File: config.mk
export PLATFORM = ihp-sg13g2
export DESIGN_NAME = match_sched
export DESIGN_NICKNAME = d
export VERILOG_FILES = /design/src/rtl/match_sched.sv
export SDC_FILE = /design/constraint.sdc
export NUM_CORES = 1
export LEC_CHECK = 0
export BUFFER_PORTS_ARGS = -buffer_cell sg13g2_buf_2
export CAP_MARGIN = 20
export CORE_MARGIN = 24
export CORE_UTILIZATION = 55
export DETAILED_ROUTE_END_ITERATION = 16
export GPL_TIMING_DRIVEN = 0
export PLACE_DENSITY = 0.77
export SYNTH_ARGS = -nofsm -noshare
export SYNTH_HDL_FRONTEND = slang
export SYNTH_SLANG_ARGS = --single-unit
File: constraint.sdc
create_clock -name clk -period 2.7 [get_ports clk]
set_input_delay 0.54 -clock clk [delete_from_list [all_inputs] [get_ports clk]]
set_output_delay 0.54 -clock clk [all_outputs]
set_load 0.005 [all_outputs]
File: src/rtl/match_sched.sv
// match_sched: sequences a shared difference counter over all templates and reports the best-matching class.
module match_sched #(
  parameter int MODN = 30,
  parameter int CLAS = 5,
  parameter int MODI = 6,
  parameter int ADDW = 14,
  parameter logic [ADDW-1:0] TH = 2000,
  parameter int WDOG = 255
) (
  input  logic            clk,
  input  logic            rst,
  input  logic            start,
  input  logic            abort,
  output logic            tmpl_req,
  output logic [4:0]      tmpl_idx,
  input  logic            cnt_vld,
  input  logic [ADDW-1:0] cnt,
  output logic            busy,
  output logic [2:0]      res,
  output logic            res_vld,
  input  logic            res_rdy
);
  localparam int WW = $clog2(WDOG + 1);
  typedef enum logic [2:0] {IDLE, ISSUE, WAIT, DECIDE, DONE} state_t;
  state_t state, state_n;
  logic [4:0]      idx;
  logic [2:0]      cls, mod, min_cls;
  logic [ADDW-1:0] min;
  logic [WW-1:0]   wd;
  logic            last, expire;
  assign last     = idx == 5'(MODN - 1);
  assign expire   = wd == WW'(WDOG - 1);
  assign busy     = state != IDLE;
  assign tmpl_req = state == ISSUE;
  assign tmpl_idx = idx;
  assign res_vld  = state == DONE;
  always_ff @(posedge clk)
    if (rst) state <= IDLE;
    else     state <= state_n;
  always_comb begin
    state_n = state;
    if (abort) state_n = IDLE;
    else
      unique case (state)
        IDLE:    state_n = start ? ISSUE : IDLE;
        ISSUE:   state_n = WAIT;
        WAIT:    state_n = cnt_vld ? (last ? DECIDE : ISSUE) : (expire ? DONE : WAIT);
        DECIDE:  state_n = DONE;
        DONE:    state_n = res_rdy ? IDLE : DONE;
        default: state_n = IDLE;
      endcase
  end
  // Abort freezes every datapath register; res survives until the next decision.
  always_ff @(posedge clk) begin
    if (rst) begin
      idx     <= '0;
      cls     <= '0;
      mod     <= '0;
      min     <= '1;
      min_cls <= '0;
      wd      <= '0;
      res     <= '0;
    end else if (!abort) begin
      unique case (state)
        IDLE:
          if (start) begin
            idx     <= '0;
            cls     <= '0;
            mod     <= '0;
            min     <= '1;
            min_cls <= '0;
          end
        ISSUE: wd <= '0;
        WAIT:
          if (cnt_vld) begin
            if (cnt < min) begin
              min     <= cnt;
              min_cls <= cls + 3'd1;
            end
            if (!last) begin
              idx <= idx + 5'd1;
              mod <= (mod == 3'(MODI - 1)) ? 3'd0 : mod + 3'd1;
              cls <= (mod == 3'(MODI - 1)) ? cls + 3'd1 : cls;
            end
          end else begin
            wd <= wd + WW'(1);
            if (expire) res <= 3'd0;
          end
        DECIDE: res <= (min < TH) ? min_cls : 3'd7;
        default: ;
      endcase
    end
  end
endmodule

Yosys cells after proc, flatten, opt, wreduce, memory -nomap -nowiden. Cells that the tools add are included. Widths: inputs -> output; s select.

Reductions and logical operators: 11. Equality and inequality tests: 14. Muxes and demuxes: 32. $lt $le $gt $ge: 2. Add/sub/neg operators: 4. Bitwise logic cells: 1.

Operator list (count): $mux 3 (15); $mux 14 (3); $pmux 14 s2 (1); $pmux 3 s2 (4); $pmux 8 s2 (1); $mux 5 (3); $pmux 3 s5 (1); $lt 14x11->1 const B (1); $lt 14x14->1 (1); $ne 2x2->1 const B (7); $pmux 5 s2 (1); $reduce_and 5->1 (2); $add 8x1->8 const B (1); $eq 8x8->1 const B (1); $mux 8 (1); $add 3x1->3 const B (2); $eq 3x2->1 const B (2); $eq 3x3->1 const B (2); $reduce_and 6->1 (1); $reduce_bool 2->1 (3); $add 5x1->5 const B (1); $eq 5x5->1 const B (1); $reduce_and 4->1 (1); $eq 3x1->1 const B (1); other kinds (7) (7).

Output and inout bits: 11. Input port bits: 20. Word-level logic and storage cells: 72. Register bits after elaboration: 42.

Logic depth before layout (Yosys ltp). Gate-level depths: netlist (run 1).

Word-level depth: 5. Mapped depth: 8. Depth with buffers taken out: 6.

Least setup slack after synthesis (run 1). No wires, ideal clock.

Kind: input port to flip-flop. Start point: in cnt[8]. End point: reg min_cls[1]. Required time: 2.578 ns. Stages: 8. Setup slack: 1.081 ns. Library setup time: 0.122 ns. Data arrival time: 1.497 ns. Path through: nor2b_1 > nor4_1 > and4_1 > a221oi_1 > o21ai_1 > buf_2 > buf_8 > mux2_1.

Cells in the longest elaborated chain, start to end: 3.

Ends and longest elaborated chain: from (decl) (line 17) `input logic [ADDW-1:0] cnt,`; $lt 14x14->1 (line 76) `if (cnt < min) begin`; $ne 2x2->1 (no source line); $reduce_and 5->1 (no source line); to (signal assigned) (line 78) `min_cls <= cls + 3'd1;`; to (decl) (line 27) `logic [2:0] cls, mod, min_cls;`.

Every way passes these cells. A chain may end at the register's enable or synchronous reset.

Worst setup path after layout (run 1).
Start point: in cnt[8]. End point: reg min[6].

Cells in the longest elaborated chain, start to end: 3.

Ends and longest elaborated chain: $lt 14x14->1 (line 76); $ne 2x2->1 (no source line); $reduce_and 5->1 (no source line); to (signal assigned) (line 77) `min <= cnt;`; to (decl) (line 28) `logic [ADDW-1:0] min;`.

Every way passes these cells.

==> results of run 1 <==
critical path, delay by kind of cell:
kind | cells | cell delay, ns
AOI/OAI and AO/OA | 2 | 0.22
and+or+nand+nor | 3 | 0.43
buffers and inverters | 4 | 0.55
muxes | 1 | 0.22
logic make-up (layout without fill, tap and decap cells):
family                 after synthesis  after routing  synth area share
flip-flops                          42             42             0.450
XOR/XNOR                             3              3           0.00952
AND/OR/NAND/NOR                    141            141             0.292
buffers and inverters               26             81            0.0393
AO/OA/AOI/OAI                       63             63             0.133
multiplexers                        19             19            0.0753
other                                1             42           0.00159
cell type report:
class,instances,area (um2)
timing repair buffer,40,343
tie,42,305
multi-input combinational,226,2330
sequential,42,2060
inverter,15,81.6
clock buffer,9,131
clock inverter,6,32.7
buffer,11,98.0
fill,457,2550
how the worst min path moves through the flow:
stage	cells after the start	from	end	slack, ns
global placement	2	res[0]	res[0]	0.29
floorplan	2	wd[7]	wd[7]	0.28
finish	2	res[0]	res[0]	0.30
global route	2	res[0]	res[0]	0.31
CTS	2	res[0]	res[0]	0.30
detailed placement	2	res[0]	res[0]	0.29
report_power, final:
group	total, mW	internal [mW]	switching (mW)
registers	0.813	0.811	0.00173
clock network	0.279	0.129	0.149
logic	0.0731	0.0310	0.0421
total	1.16	0.972	0.193
synth_stat cells:
library cell  count  share of area
nand3b_1          5          0.014
xor2_1            2         0.0063
or2_1            15          0.030
mux2_1           19          0.075
nor2_2            1         0.0024
buf_1             9          0.014
nor4_1            4         0.0095
nor3_1            8          0.016
nor2b_2           2         0.0056
nand4_1           7          0.017
or4_2             1         0.0036
or2_2             1         0.0024
buf_8             1         0.0052
nand2_1          15          0.024
xnor2_1           1         0.0032
and3_1            3         0.0083
nand3_1           5         0.0099
nand2b_2          1         0.0032
a21o_1            2         0.0056
dfrbpq_1         42           0.45
tiehi             1         0.0016
nor2_1           26          0.041
a21oi_1          25          0.050
and4_1            2         0.0063
nor2b_1          15          0.030
nand2b_1         11          0.022
o21ai_1          26          0.052
and2_1            6          0.012
a22oi_1           7          0.017
a221oi_1          3         0.0095
inv_1            15          0.018
or3_1            13          0.036
buf_2             1         0.0020
routing by layer:
layer   up-vias  part of all wire  wire [um]
Metal3       68              0.48       4260
Metal4        4             0.043        379
Metal2      982              0.47       4180
Metal5        -            0.0019         17
Metal1     1208                 -          -
sequential cells by signal (all words and copies together) (netlist names):
| signal | flops |
|---|---|
| min | 14 |
| wd | 8 |
| tmpl_idx | 5 |
| cls | 3 |
| min_cls | 3 |
| mod | 3 |
| res | 3 |
| state | 3 |
metrics by stage:
step / worst slack (ns) / instances / total power [mW]
2_1_floorplan: 1.08 / 336 / 0.867
3_3_place_gp: 0.895 / 365 / 0.890
3_5_place_dp: 0.646 / 376 / 0.895
4_1_cts: 0.880 / 391 / 1.17
5_1_grt: 0.813 / 391 / 1.21
6_report: 0.861 / 391 / 1.16
==> qor.txt, run 1 <==
Max-slew headroom = 0.751
Largest net degree at the start of global routing = 9
Drt first pass iters = 4
TAP cells = 0
Share of cells above drive strength 1 = 0.118
Commonest non-fill, non-tap cells in the layout = 42 x dfrbpq_1, 42 x tiehi, 30 x buf_2
R2R Path End = min[6]
Max-fanout violation count = 0
Final Hold Fails = 0
Slew @ Worst Pin = 0.625 ns
TNS Setup = 0 ns
Final ANT Viol Nets = 0
Die height = 139 um
Clock Tree Buf Depth = 2
Reg2reg setup slack = 1.02 ns
H-Tree Depth = 3
Cell Pwr Density = 217 nW/um2
Final Skew = 0.00631 ns
Status = completed
YS warnings = 1
Crit-path slowest cell = buf_1
Post-Syn Area = 4580 um2
WS Path Type = in -> reg
Worst skew pair latency = 0.23 ns
Syn avg cell area = 15.5 um2
Crit path max fanout = 8
Most frequent CP cell = buf_2
Max Cap Violations = 0
GR peak layer = Metal2
Crit path launch = cnt[8]
Routed WL = 8.83 mm
Worst hold slack = 0.300 ns
End of the critical path = min[6]
Die ar. = 19,400 um2
WL/cell = 22.6 um
Vias in the first global route = 2,381
Fmax = 0.544 GHz
DR iter-0 viols = 138
Setup crit start kind = input port
HPWL after DPL = 6.84 mm
# hold bufs at CTS = 0
Cell variety after synth = 33
Min-delay worst type = reg -> reg
Req. time, crit path = 2.81 ns
CTS tree = built
Post-route cell area = 5380 um2
Final setup vio count = 0
PortBufs = 29
Min Tclk post-route = 1.84 ns
Final worst-path cycle share = 0.681
Via count = 2,262
TritonCTS Buffers = 9
Critical Path Sink Type = register
Core region area = 7930 um2
Metal4 Use GR = 0.00142
Gate Count Post-Synth = 295
Synth Register Bits = 42
Post-layout util = 0.678
Synth-to-layout area growth = 17.6%
Gr usage total = 0.0654
Nets = 407
Sequential element share of the synthesized area = 0.450
Cell depth of the worst flop-to-flop path = 9
Initial antenna violation count = 0
Placed inst area = 5220 um2
Global-route wire length before repair = 14.4 mm
Routability congestion estimate = 0.505
IR drop worst, VDD = 2550 uV
Diodes inserted = 0
Die Wd = 139 um
Worst r2r src = state[0]
RSZ-0062 raised after global routing = false
Residual DRC count = 0
Root Buffer = buf_4
Resize count post-CTS = 0
Via/cell ratio = 5.79
Gr ovfl total = 0
Number of post-CTS setup repair buffers = 0
GR Util Metal3 = 0.110
# clock sinks = 42
CP peak stage delay = 0.22 ns
Lkg Pwr = 172 nW
Clock slew at reported path FFs = 0.05 ns
Initial Util = 0.577
CP Cell Sequence = buf_2 -> nor2b_1 -> nor4_1 -> and4_1 -> a221oi_1 -> o21ai_1 -> buf_2 -> buf_8 -> buf_1 -> mux2_1
Metal2 Usage GRT = 0.155
Final Max Tran Viols = 0
Crit path DAT = 1.95 ns
Rows = 23
Ports = 31
Note: power is estimated with default switching activity, not from simulation.
==> inputs of run 2 (changes only) <==
ABC_AREA = 1   (was unset)
CORE_UTILIZATION = 53   (was 55)
PLACE_DENSITY = 0.78   (was 0.77)
clock period = 1.6 ns   (was 2.7 ns; I/O delays follow)
==> run 2 against run 1 <==
Die area rose by 2.1%. Critical path type is now reg -> reg. Sequential share of layout area down 0.26 points. Area after synthesis down 0.52%. Final area rose by 0.94%. Clock-buffer cell count stayed put. Highest routed layer is now Metal4.
==> qor.txt, run 2 <==
Layout fillers = 425 (-7.0%)
Rows = 23 (unchanged)
Crit path DAT = 1.56 ns (-0.39 ns)
PortBufs = 29 (unchanged)
Dpl cells = 423 (+13%)
Crit path max fanout = 8 (unchanged)
Placed inst area = 5200 um2 (-0.31%)
Commonest non-fill, non-tap cells in the layout = 58 x inv_1, 52 x nand2_1, 42 x tiehi
Multi-input gate area = 2100 um2 (-10%)
Post-route cell area = 5430 um2 (+0.94%)
# clock sinks = 42 (unchanged)
Register area = 2060 um2 (+0.26%)
H-Tree Depth = 3 (unchanged)
Residual DRC count = 0 (unchanged)
Cell taking the most area after synthesis = dfrbpq_1
Synth Register Bits = 42 (unchanged)
Nets = 457 (+12%)
Sequential element share of the synthesized area = 0.452 (+0.00235)
Largest net degree at the start of global routing = 9 (unchanged)
HPWL after DPL = 6.88 mm (+0.57%)
GR Util Metal3 = 0.0959 (-0.0142)
Global-route wire length before repair = 13.8 mm (-4.1%)
Clock Tree Buf Depth = 2 (unchanged)
Final worst-path cycle share = 0.906
Share of cells above drive strength 1 = 0.177 (+0.0592)
Routability congestion estimate = 0.499 (-1.1%)
Fmax = 0.690 GHz
Post-layout util = 0.674 (-0.00424)
Syn avg cell area = 13.3 um2 (-14%)
RSZ-0062 raised after global routing = false
GR peak layer = Metal2
Min Tclk post-route = 1.45 ns
CTS tree = built
Reg2reg setup slack = 0.15 ns (-0.87 ns)
Most common cell after layout, fill and taps aside = inv_1
Routed WL = 8.66 mm (-2.0%)
Gr usage total = 0.0621 (-0.00324)
Gate Count Post-Synth = 341 (+16%)
Via/cell ratio = 5.38 (-7.1%)
Via count = 2,371 (+4.8%)
Die ar. = 19,800 um2 (+2.1%)
Root Buffer = buf_4
Critical Path Sink Type = register
Final Skew = 0.00840 ns (+0.00208 ns)
WL/cell = 19.6 um (-13%)
Post-Syn Area = 4550 um2 (-0.52%)
Share of the synthesized area in the top cell type = 0.452 (+0.00235)
Top delay family on crit path = buffers and inverters
Req. time, crit path = 1.71 ns (-1.10 ns)
CP peak stage delay = 0.22 ns (about the same)
CP Cell Sequence = nor2_2 -> nand2_2 -> buf_2 -> buf_4 -> a21oi_2 -> nand2_1 -> buf_4 -> buf_2 -> nor2_2 -> o21ai_1 -> a21oi_1
Non-filler instance count after layout = 441 (+13%)
TritonCTS Buffers = 9 (unchanged)
Clock slew at reported path FFs = 0.05 ns (about the same)
Ports = 31 (unchanged)
Vias in the first global route = 2,375 (-0.25%)
Max reg flops = 14 (unchanged)
Worst hold slack = 0.301 ns (+0.000415 ns)
Min-delay worst type = reg -> reg
Worst skew pair latency = 0.24 ns (about the same)
Most instantiated cells after synthesis = 52 x inv_1, 52 x nand2_1, 42 x dfrbpq_1, 35 x nand3_1, 35 x nor2_1
Metal4 Use GR = 0.00117 (-0.000251)
Final setup vio count = 0 (unchanged)
Final ANT Viol Nets = 0 (unchanged)
Max-slew headroom = 0.872 (+0.121)
Gr ovfl total = 0 (unchanged)
Top reg by flops = min
TAP cells = 0 (unchanged)
Die height = 141 um (+1.1%)
DR iter-0 viols = 183 (+33%)
Main synth FF type = dfrbpq_1
Final Max Tran Viols = 0 (unchanged)
WS Path Type = reg -> reg
Lkg Pwr = 185 nW (+7.6%)
Synth-to-layout area growth = 19.3%
Max-fanout violation count = 0 (unchanged)
Status = completed
Metal2 Usage GRT = 0.159 (+0.00389)
Initial Util = 0.565 (-0.0119)
Setup crit start kind = register
Synth area leaders = dfrbpq_1 45%, nand2_1 8.3%, nand3_1 7.0%
YS warnings = 1 (unchanged)
# hold bufs at CTS = 0 (unchanged)
Final Hold Fails = 0 (unchanged)
Crit-path slowest cell = dfrbpq_1
Max Cap Violations = 0 (unchanged)
Core region area = 8050 um2 (+1.6%)
WP buf/inv = 4 (unchanged)
Diodes inserted = 0 (unchanged)
Cell variety after synth = 27 (-18%)
Drt first pass iters = 4 (unchanged)
Die Wd = 141 um (+1.1%)
Slew @ Worst Pin = 0.320 ns (-0.305 ns)
IR drop worst, VDD = 2210 uV (-14%)
Initial antenna violation count = 0 (unchanged)
Cell Pwr Density = 388 nW/um2 (+79%)
run 2: cell count changes after synthesis, moves of 6 or more:
cell,change
and2_1,-6
nor2b_1,-7
mux2_1,-19
or2_1,-15
nand2_1,+37
nor2_1,+9
inv_1,+37
or3_1,-13
nand2_2,+17
nand3_1,+30
o21ai_1,-13
run 2: through the flow:
step / setup TNS, ns / setup WS, ns / power, mW
2_1_floorplan: 0 / 0.275 / 1.58
3_3_place_gp: 0 / 0.0290 / 1.63
3_5_place_dp: -2.94 / -0.329 / 1.64
4_1_cts: 0 / 0.0280 / 2.11
5_1_grt: 0 / 0.0133 / 2.20
6_report: 0 / 0.151 / 2.11
run 2: kinds of logic after synthesis:
family,share of synthesized area
buf+inv,0.0873
flops,0.452
compound gates,0.104
simple gates,0.346
other cells,0.00159
xor+xnor,0.00957
run 2: final cells by class:
class                      count  share of cell area
sequential                    42               0.380
clock inverter                 6             0.00601
inverter                      53              0.0535
tie                           42              0.0561
timing repair buffer          44              0.0745
buffer                        11              0.0197
clock buffer                   9              0.0241
multi-input combinational    234               0.386
run 2: final timing paths:
kind,startpoint,end,cells after the start
setup / recovery,state[2],cls[2],11
hold / removal,wd[7],wd[7],2
setup reg to reg,state[2],cls[2],11
hold reg to reg,wd[7],wd[7],2
run 2: repair_timing:
| action | 4_1_cts | 5_1_grt |
|---|---|---|
| setup buffers | 1 | 2 |
| pin swaps | 0 | 3 |
| setup endpoints to repair | 16 | 23 |
| resized for setup | 4 | 12 |
run 2: worst min-delay path, stage by stage (launching register included):
cell	delay, ns
dfrbpq_1	0.18
nand3_1	0.04
nand2_1	0.04
run 2: power by group:
group	internal (mW)	switching (mW)	total, mW
clock	0.218	0.252	0.470
sequential	1.42	0.0187	1.44
combinational	0.0788	0.113	0.192
total	1.72	0.383	2.11
run 2: per-layer routing:
metal | vias up | wire [um]
Metal1 | 1294 | -
Metal2 | 1023 | 4530
Metal3 | 54 | 3730
Metal4 | 0 | 396
Metal5 | - | 0
==> inputs of run 3 (changes only) <==
CORE_ASPECT_RATIO = 1.75   (was unset)
==> run 3 against run 2 <==
Sequential share of layout area decreased by 0.16 points. Largest power group unchanged. Non-clock buffer count increased by 1. Global-route usage increased by 0.24 points. Worst hold slack got worse by 0.0035 ns. Largest cell class unchanged. Setup slack got worse by 0.015 ns. Final cell count increased by 0.23%. Clock skew decreased by 0.0029 ns.
==> qor.txt, run 3 (same netlist as run 2, synthesis figures left out) <==
Clock Tree Buf Depth = 2 (unchanged)
Diodes inserted = 0 (unchanged)
Largest net degree at the start of global routing = 9 (unchanged)
Logic pwr share = 0.094 (+0.003)
Dpl ws = -0.397 ns (-0.0683 ns)
IR drop worst, VDD = 8500 uV (+290%)
Net Sw Frac = 0.180 (-0.00187)
Max-fanout violation count = 0 (unchanged)
Core region area = 8160 um2 (+1.3%)
Synth-to-layout area growth = 19.9%
Top reg by flops = min
H-Tree Depth = 3 (unchanged)
Crit path DAT = 1.57 ns (about the same)
Worst skew pair latency = 0.23 ns (about the same)
Setup crit start kind = register
Min-delay worst type = reg -> reg
WS Path Type = reg -> reg
Non-filler instance count after layout = 442 (+0.23%)
Die ar. = 20,100 um2 (+1.8%)
Clock power share = 0.220 (-0.003)
Worst hold slack = 0.297 ns (-0.00349 ns)
Max reg flops = 14 (unchanged)
Final Max Tran Viols = 0 (unchanged)
Post-route cell area = 5460 um2 (+0.50%)
Initial Util = 0.558 (-0.00704)
Max Cap Violations = 0 (unchanged)
Internal cell power = 1.72 mW (+0.17%)
Req. time, crit path = 1.71 ns (about the same)
Lkg Pwr = 189 nW (+1.9%)
Post-route setup slack = 0.136 ns (-0.0151 ns)
Most common cell after layout, fill and taps aside = inv_1
Crit path max fanout = 8 (unchanged)
Final Skew = 0.00546 ns (-0.00293 ns)
Fmax = 0.683 GHz (-1.0%)
Final Hold Fails = 0 (unchanged)
Status = completed
Placed inst area = 5200 um2 (unchanged)
TritonCTS Buffers = 9 (unchanged)
Via count = 2,421 (+2.1%)
Ports = 31 (unchanged)
WL/cell = 20.3 um (+3.5%)
RSZ-0062 raised after global routing = true
Gr ovfl total = 0 (unchanged)
Sw power = 0.379 mW (-1.1%)
HPWL after DPL = 7.32 mm (+6.4%)
Drt first pass iters = 4 (unchanged)
Initial antenna violation count = 0 (unchanged)
Clock slew at reported path FFs = 0.05 ns (about the same)
Critical Path Sink Type = register
Gr usage total = 0.0645 (+0.00239)
Commonest non-fill, non-tap cells in the layout = 58 x inv_1, 51 x nand2_1, 42 x tiehi
Max-slew headroom = 0.885 (+0.0129)
Root Buffer = buf_4
Cell Pwr Density = 386 nW/um2 (-0.56%)
PortBufs = 29 (unchanged)
Final setup vio count = 0 (unchanged)
# clock sinks = 42 (unchanged)
CTS tree = built
Dpl cells = 423 (unchanged)
Via/cell ratio = 5.48 (+1.9%)
Final worst-path cycle share = 0.915 (+0.00944)
Share of cells above drive strength 1 = 0.176 (-0.000400)
Min Tclk post-route = 1.46 ns (+0.0151 ns)
Routed WL = 8.99 mm (+3.8%)
Post-layout util = 0.669 (-0.00506)
Rows = 31 (+35%)
Die height = 171 um (+21%)
Routability congestion estimate = 0.503 (+0.80%)
TAP cells = 0 (unchanged)
Seq pwr share = 0.686 (about the same)
# hold bufs at CTS = 0 (unchanged)
Global-route wire length before repair = 14.0 mm (+1.5%)
Slew @ Worst Pin = 0.288 ns (-0.0325 ns)
Nets = 458 (+0.22%)
DR iter-0 viols = 217 (+19%)
Tot Pwr = 2.10 mW (about the same)
Residual DRC count = 0 (unchanged)
Die Wd = 118 um (-16%)
Vias in the first global route = 2,232 (-6.0%)
Final ANT Viol Nets = 0 (unchanged)
TNS Setup = 0 ns (unchanged)
[run 3: routing by layer]
layer	wire length, um	track usage
Metal5	0	0
Metal3	3160	0.0763
Metal4	694	0.00378
Metal2	5130	0.194
[run 3: final cells by class]
cell class / count / area, um2
Clock buffer: 9 / 131
Tie cell: 42 / 305
Fill cell: 446 / 2700
Timing Repair Buffer: 45 / 434
Multi-Input combinational cell: 234 / 2090
Sequential cell: 42 / 2060
Inverter: 53 / 290
Buffer: 11 / 107
Clock inverter: 6 / 32.7
[run 3: final timing paths]
| check | startpoint | end | slack, ns | cells after the start |
|---|---|---|---|---|
| min | wd[4] | wd[4] | 0.30 | 2 |
| min reg2reg | wd[4] | wd[4] | 0.30 | 2 |
| max reg2reg | min[9] | min[3] | 0.14 | 16 |
| max | min[9] | min[3] | 0.14 | 16 |
[run 3: power by group through the flow]
stage               Clock (mW)  Sequential (mW)  Combinational (mW)
finish                   0.463             1.44               0.197
global route             0.526             1.44               0.221
CTS                      0.478             1.44               0.193
detailed placement           0             1.46               0.187
global placement             0             1.46               0.175
floorplan                    0             1.45               0.128
[run 3: worst max-delay path, stage by stage (launching register included)]
cell	delay (ns)
dfrbpq_1	0.22
nand2b_1	0.11
nand4_1	0.12
nor2_1	0.09
nand2_1	0.07
nand2_2	0.05
nand2_2	0.05
nand2_2	0.04
nand2_2	0.05
nand2_2	0.03
nand2_2	0.06
buf_8	0.09
nand2_2	0.05
buf_8	0.08
buf_4	0.12
nand2_2	0.05
nand3_1	0.05
[run 3: repair_timing]
action,in CTS,in global routing
pin swaps,1,5
gates cloned,0,0
resized for setup,8,11
endpoints found under the setup margin,18,20
setup buffers,2,2
